`config.mk`:
```
export PLATFORM = asap7
export DESIGN_NAME = mix_up_pro
export DESIGN_NICKNAME = d
export VERILOG_FILES = /design/src/rtl/mix_up_pro.sv
export SDC_FILE = /design/constraint.sdc
export NUM_CORES = 2
export LEC_CHECK = 0
export ABC_AREA = 0
export BUFFER_PORTS_ARGS = -buffer_cell BUFx2_ASAP7_75t_R
export CORE_MARGIN = 3
export CORE_UTILIZATION = 50
export CORNER = TC
export DETAILED_ROUTE_END_ITERATION = 8
export PLACE_DENSITY = 0.71
export SYNTH_ARGS = -nofsm -noshare
export SYNTH_HDL_FRONTEND = slang
export SYNTH_SLANG_ARGS = --single-unit
```
`constraint.sdc`:
```
# times in ps, capacitances in fF
create_clock -name CLK -period 920 [get_ports CLK]
set_clock_uncertainty 15 [all_clocks]
set_input_delay 92 -clock CLK [delete_from_list [all_inputs] [get_ports CLK]]
set_output_delay 92 -clock CLK [all_outputs]
set_load 5 [all_outputs]
```
`src/rtl/mix_up_pro.sv`:
```
// mix_up_pro: I/Q digital upconverter, DAC_DAT = round(I*cos - Q*sin) driven by a 32-bit NCO.
// Define UPMIX_SAT_EN to clamp out-of-range results; by default they wrap to 16 bits.
module mix_up_pro (
    input  logic               CLK,
    input  logic               RST,
    input  logic               EN,
    input  logic               PHASE_CLR,
    input  logic        [31:0] PHI_INC,
    input  logic               BB_VALID,
    input  logic signed [15:0] BB_DATI,
    input  logic signed [15:0] BB_DATQ,
    output logic signed [15:0] DAC_DAT,
    output logic               DAC_VALID,
    output logic               OVF
);
    // Quarter-wave table: round(32767*sin(2*pi*k/256)) for k = 0..64.
    localparam logic [15:0] QTAB [0:64] = '{
        16'd0,     16'd804,   16'd1608,  16'd2410,  16'd3212,  16'd4011,  16'd4808,  16'd5602,
        16'd6393,  16'd7179,  16'd7962,  16'd8739,  16'd9512,  16'd10278, 16'd11039, 16'd11793,
        16'd12539, 16'd13279, 16'd14010, 16'd14732, 16'd15446, 16'd16151, 16'd16846, 16'd17530,
        16'd18204, 16'd18868, 16'd19519, 16'd20159, 16'd20787, 16'd21403, 16'd22005, 16'd22594,
        16'd23170, 16'd23731, 16'd24279, 16'd24811, 16'd25329, 16'd25832, 16'd26319, 16'd26790,
        16'd27245, 16'd27683, 16'd28105, 16'd28510, 16'd28898, 16'd29268, 16'd29621, 16'd29956,
        16'd30273, 16'd30571, 16'd30852, 16'd31113, 16'd31356, 16'd31580, 16'd31785, 16'd31971,
        16'd32137, 16'd32285, 16'd32412, 16'd32521, 16'd32609, 16'd32678, 16'd32728, 16'd32757,
        16'd32767
    };

    logic        [31:0] ph;
    logic signed [15:0] hi, hq;
    logic        [7:0]  idx;
    logic        [15:0] t_fwd, t_rev;
    logic signed [15:0] cos_c, sin_c;

    logic signed [15:0] cos1, sin1, hi1, hq1;
    logic signed [31:0] pi2, pq2;
    logic signed [32:0] d3;
    logic signed [17:0] r4;
    logic               v1, v2, v3, v4;
    logic signed [15:0] lim;
    logic               out_of_range;

    always_ff @(posedge CLK or posedge RST) begin
        if (RST) begin
            ph <= '0;
            hi <= '0;
            hq <= '0;
        end else begin
            if (PHASE_CLR)
                ph <= '0;
            else if (EN)
                ph <= ph + PHI_INC;
            if (BB_VALID) begin
                hi <= BB_DATI;
                hq <= BB_DATQ;
            end
        end
    end

    assign idx   = ph[31:24];
    assign t_fwd = QTAB[{1'b0, idx[5:0]}];
    assign t_rev = QTAB[7'd64 - {1'b0, idx[5:0]}];

    // Quadrant folding of the quarter-wave table into full-period sin/cos.
    always_comb begin
        sin_c = $signed(t_fwd);
        cos_c = $signed(t_rev);
        case (idx[7:6])
            2'd0: begin sin_c =  $signed(t_fwd); cos_c =  $signed(t_rev); end
            2'd1: begin sin_c =  $signed(t_rev); cos_c = -$signed(t_fwd); end
            2'd2: begin sin_c = -$signed(t_fwd); cos_c = -$signed(t_rev); end
            default: begin sin_c = -$signed(t_rev); cos_c = $signed(t_fwd); end
        endcase
    end

    always_ff @(posedge CLK or posedge RST) begin
        if (RST) begin
            cos1 <= '0; sin1 <= '0; hi1 <= '0; hq1 <= '0; v1 <= 1'b0;
            pi2  <= '0; pq2  <= '0; v2  <= 1'b0;
            d3   <= '0; v3   <= 1'b0;
            r4   <= '0; v4   <= 1'b0;
        end else begin
            cos1 <= cos_c;
            sin1 <= sin_c;
            hi1  <= hi;
            hq1  <= hq;
            v1   <= EN;
            pi2  <= 32'(hi1) * 32'(cos1);
            pq2  <= 32'(hq1) * 32'(sin1);
            v2   <= v1;
            d3   <= 33'(pi2) - 33'(pq2);
            v3   <= v2;
            // Round half up, then drop the Q15 fraction.
            r4   <= 18'((d3 + 33'sd16384) >>> 15);
            v4   <= v3;
        end
    end

    assign out_of_range = (r4 > 18'sd32767) || (r4 < -18'sd32768);

`ifdef UPMIX_SAT_EN
    always_comb begin
        lim = r4[15:0];
        if (r4 > 18'sd32767)
            lim = 16'sh7fff;
        else if (r4 < -18'sd32768)
            lim = 16'sh8000;
    end
`else
    assign lim = r4[15:0];
`endif

    always_ff @(posedge CLK or posedge RST) begin
        if (RST) begin
            DAC_DAT   <= '0;
            DAC_VALID <= 1'b0;
            OVF       <= 1'b0;
        end else begin
            DAC_DAT   <= v4 ? lim : '0;
            DAC_VALID <= v4;
            OVF       <= v4 & out_of_range;
        end
    end
endmodule

```
==> reports/summary.log <==
[clock_tree] Clock Pin Slew Worst Setup and Hold Paths 19 ps
[final_layout] number of inserted diodes 0
[yosys] Yosys cell types 46
[floorplanning] Core Region 0.00101 mm2
[clock_tree] clock tree root driver cell BUFx8
[yosys] area share of the leading cell type in the synthesized netlist 0.187
[floorplanning] number of rows created at floorplan 117
[floorplanning] floorplan die area 0.00144 mm2
[sta] Worst Max-Slew Pin Slew 244 ps
[final_layout] P&R area growth vs syn 8.22%
[floorplanning] starting density of the core 0.507
[yosys] most area-hungry cell type in the Yosys netlist DFFASRHQNx1
[worst_setup_path] Worst Path Arrival 977 ps
[yosys] post-synthesis average cell area 0.118 um2
[worst_setup_path] max incr delay on CP 83 ps
[sta] final setup vio count 0
[worst_setup_path] launching instance or port of the critical path sin1[2]
[place] IO Port Bufs 86
[yosys] synthesis-stage register bit count 251
[place] minimum setup slack after placement -50.4 ps
[floorplanning] chip height 37.9 um
[status] status complete, no violations
[sta] Final Hold Violating Endpoints 0
[drt] total via count in the routed design 34,700
[sta] maximum operating frequency 1.09 GHz
[clock_tree] insertion delay of the later-clocked pin in the worst-skew pair 96 ps
[sta] Max-Slew Margin vs Limit 0.238
[drt] total DRC errors in the routed layout 0
[sta] Worst Slack Setup Final 2.71 ps
[final_layout] most frequent standard cell in the layout excluding fill and tap cells INVx1
[sta] Setup TNS Final 0 ps
[floorplanning] Die X 37.9 um
[clock_tree] Max Root-Sink Buffers 3
[final_layout] most used cells in the layout excluding fill and tap cells INVx1, NOR2x1, FAx1, DFFASRHQNx1, TIEHIx1
[worst_setup_path] highest net fanout along the worst path 13
[global_route] GRT Overall Usage 0.0824
[sta] post-route minimum period 917 ps
[clock_tree] CTS H-tree lvls 1
[yosys] Syn Inst Count 4,315
[clock_tree] number of buffers created by CTS 17
[worst_setup_path] cell repeated most along the worst path FAx1
[yosys] top cells by area, synth DFFASRHQNx1, FAx1, NOR2x1
[worst_setup_path] standard cell with the maximum stage delay on the critical path FAx1
[drt] per-cell via count in the routed design 6.96
[drt] DRC violation total after the first TritonRoute iteration 883
[drt] average detailed-routed wire length per instance 1.99 um
[global_route] total congestion overflow after global routing 0
[worst_setup_path] required time worst endpoint 979 ps
[place] HPWL after detailed placement 7.98 mm
[yosys] portion of the post-synthesis area used by sequential elements 0.187
[place] routability cong. 0.604
[worst_setup_path] kind of critical path reg2reg
[global_route] first-pass GRT wire length 16.1 mm
[floorplanning] I/O pin count 87
[drt] Pre-antenna DRT Iters 4
[global_route] maximum number of pins on one net before global-route repair 118
[min_path] worst min-delay path category in2async
[final_layout] post-route standard cell area excluding fillers 552 um2
[sta] number of slew-limit violations in the final report 0
[final_layout] count of nets after finishing 5,222
[drt] antenna viol nets, final 0
[drt] drt total wl 9.92 mm
[worst_setup_path] endpoint type of the worst setup path register
[worst_setup_path] origin of the critical flop-to-flop path sin1[2]
[yosys] post-synthesis instance area 510 um2
[sta] unrepaired setup endpoints after global routing yes
[worst_setup_path] type of origin of the critical path register
[clock_tree] clock tree from TritonCTS built
[yosys] count of yosys warnings during synthesis 1
[final_layout] Filler Cell Count 5,318
[run] number of violations of the max-capacitance limit 0
[final_layout] layout cell share with drive strength beyond 1 0.307
[clock_tree] clock tree sinks 251
[global_route] via count of the first global-routing pass 32,300
[place] placed cell area 534 um2
[sta] share of the cycle needed by the critical path after routing 0.997
-- critical path, delay by kind of cell (launching register included) --
| family | cells | cell delay (ps) |
|---|---|---|
| compound gates | 4 | 124 |
| xor+xnor | 3 | 101 |
| fa+ha+maj | 7 | 307 |
| buf+inv | 6 | 133 |
| flops | 1 | 61 |
| simple gates | 5 | 152 |
-- cells in the mapped netlist, drive strengths merged --
master / number
AO22: 19
AOI221: 5
AND5: 6
DFFASRHQN: 251
NOR3: 2
AO221: 29
TIEHI: 1
AO33: 1
OAI21: 36
OA22: 11
FA: 466
AO211: 4
OR5: 5
AND3: 73
AOI211: 9
AOI22: 7
OA21: 173
XNOR2: 233
NAND2: 163
OA31: 3
OAI22: 11
AO32: 36
BUF: 257
AND2: 140
OR2: 134
NAND3: 5
AND4: 25
AOI21: 40
AO222: 5
OR4: 36
NOR2: 546
AO31: 1
OR3: 90
XOR2: 140
INV: 957
MAJ: 120
OA211: 75
OA222: 5
AO21: 195
-- cells by family (layout without fill, tap and decap cells) --
family                   Yosys count  count (layout)  synth area share
AO/OA/AOI/OAI                    665             665             0.145
XOR/XNOR                         373             373             0.118
other                              1             251         0.0000858
flip-flops                       251             251             0.187
adder cells (fa/ha/maj)          586             586             0.217
buffers and inverters           1214            1346             0.120
AND/OR/NAND/NOR                 1225            1225             0.214
-- per-stage QoR --
| stage | hold slack, ps | instances | util |
|---|---|---|---|
| after CTS | 0.102 | 4910 | 0.540 |
| after global routing | 2.92 | 4990 | 0.548 |
| after detailed placement | 33.4 | 4850 | 0.531 |
| final | 9.18 | 4990 | 0.548 |
| after global placement | 31.9 | 4850 | 0.531 |
| after floorplan | 31.6 | 4565 | - |
-- repair_timing --
action	CTS	global route
pin swaps	16	56
endpoints found under the hold margin	5	0
gates resized for setup	0	5
endpoints found under the setup margin	10	17
hold buffers	5	0
setup buffers	26	79
-- metal layers --
| layer | wire length, um | track usage | vias up |
|---|---|---|---|
| M1 | - | - | 12700 |
| M4 | 1040 | 0.0187 | 118 |
| M7 | 0 | 0 | - |
| M5 | 146 | 0.00935 | 0 |
| M2 | 3430 | 0.191 | 20000 |
| M3 | 5300 | 0.178 | 1894 |
| M6 | 0 | 0 | 0 |
-- sequential cells by signal, indices dropped and copies added (netlist names), 16 cells and up --
name and count:
hi1 16, ph 32, pq2 32, cos1 16, r4 18, hq1 16, pi2 32, hq 16
hi 16, d3 19, sin1 16, DAC_DAT 16
-- area by class of cell --
cell class / instances / area [um2] / share of cell area
clock buffers: 21 / 5.64 / 0.0102
inverters: 957 / 42.0 / 0.0761
tie cells: 251 / 11.0 / 0.0199
multi-input cells: 2849 / 354 / 0.642
flip-flops and latches: 251 / 95.1 / 0.172
well taps: 293 / 8.54 / 0.0155
repair buffers: 360 / 34.1 / 0.0619
clock inverters: 8 / 1.14 / 0.00206
-- final timing paths --
kind / cells past startpoint / slack [ps] / endpoint
hold / removal: 2 / 9 / ph[0]
hold reg to reg: 1 / 30 / hi1[5]
setup / recovery: 25 / 3 / pq2[31]
max in group asynchronous: 4 / 648 / r4[16]
min in group CLK: 4 / 10 / hi[8]
setup reg to reg: 25 / 3 / pq2[31]
Power is left out: the tool's default activity adds up to more than one toggle a clock period on the data nets, which glitch-free logic cannot reach.
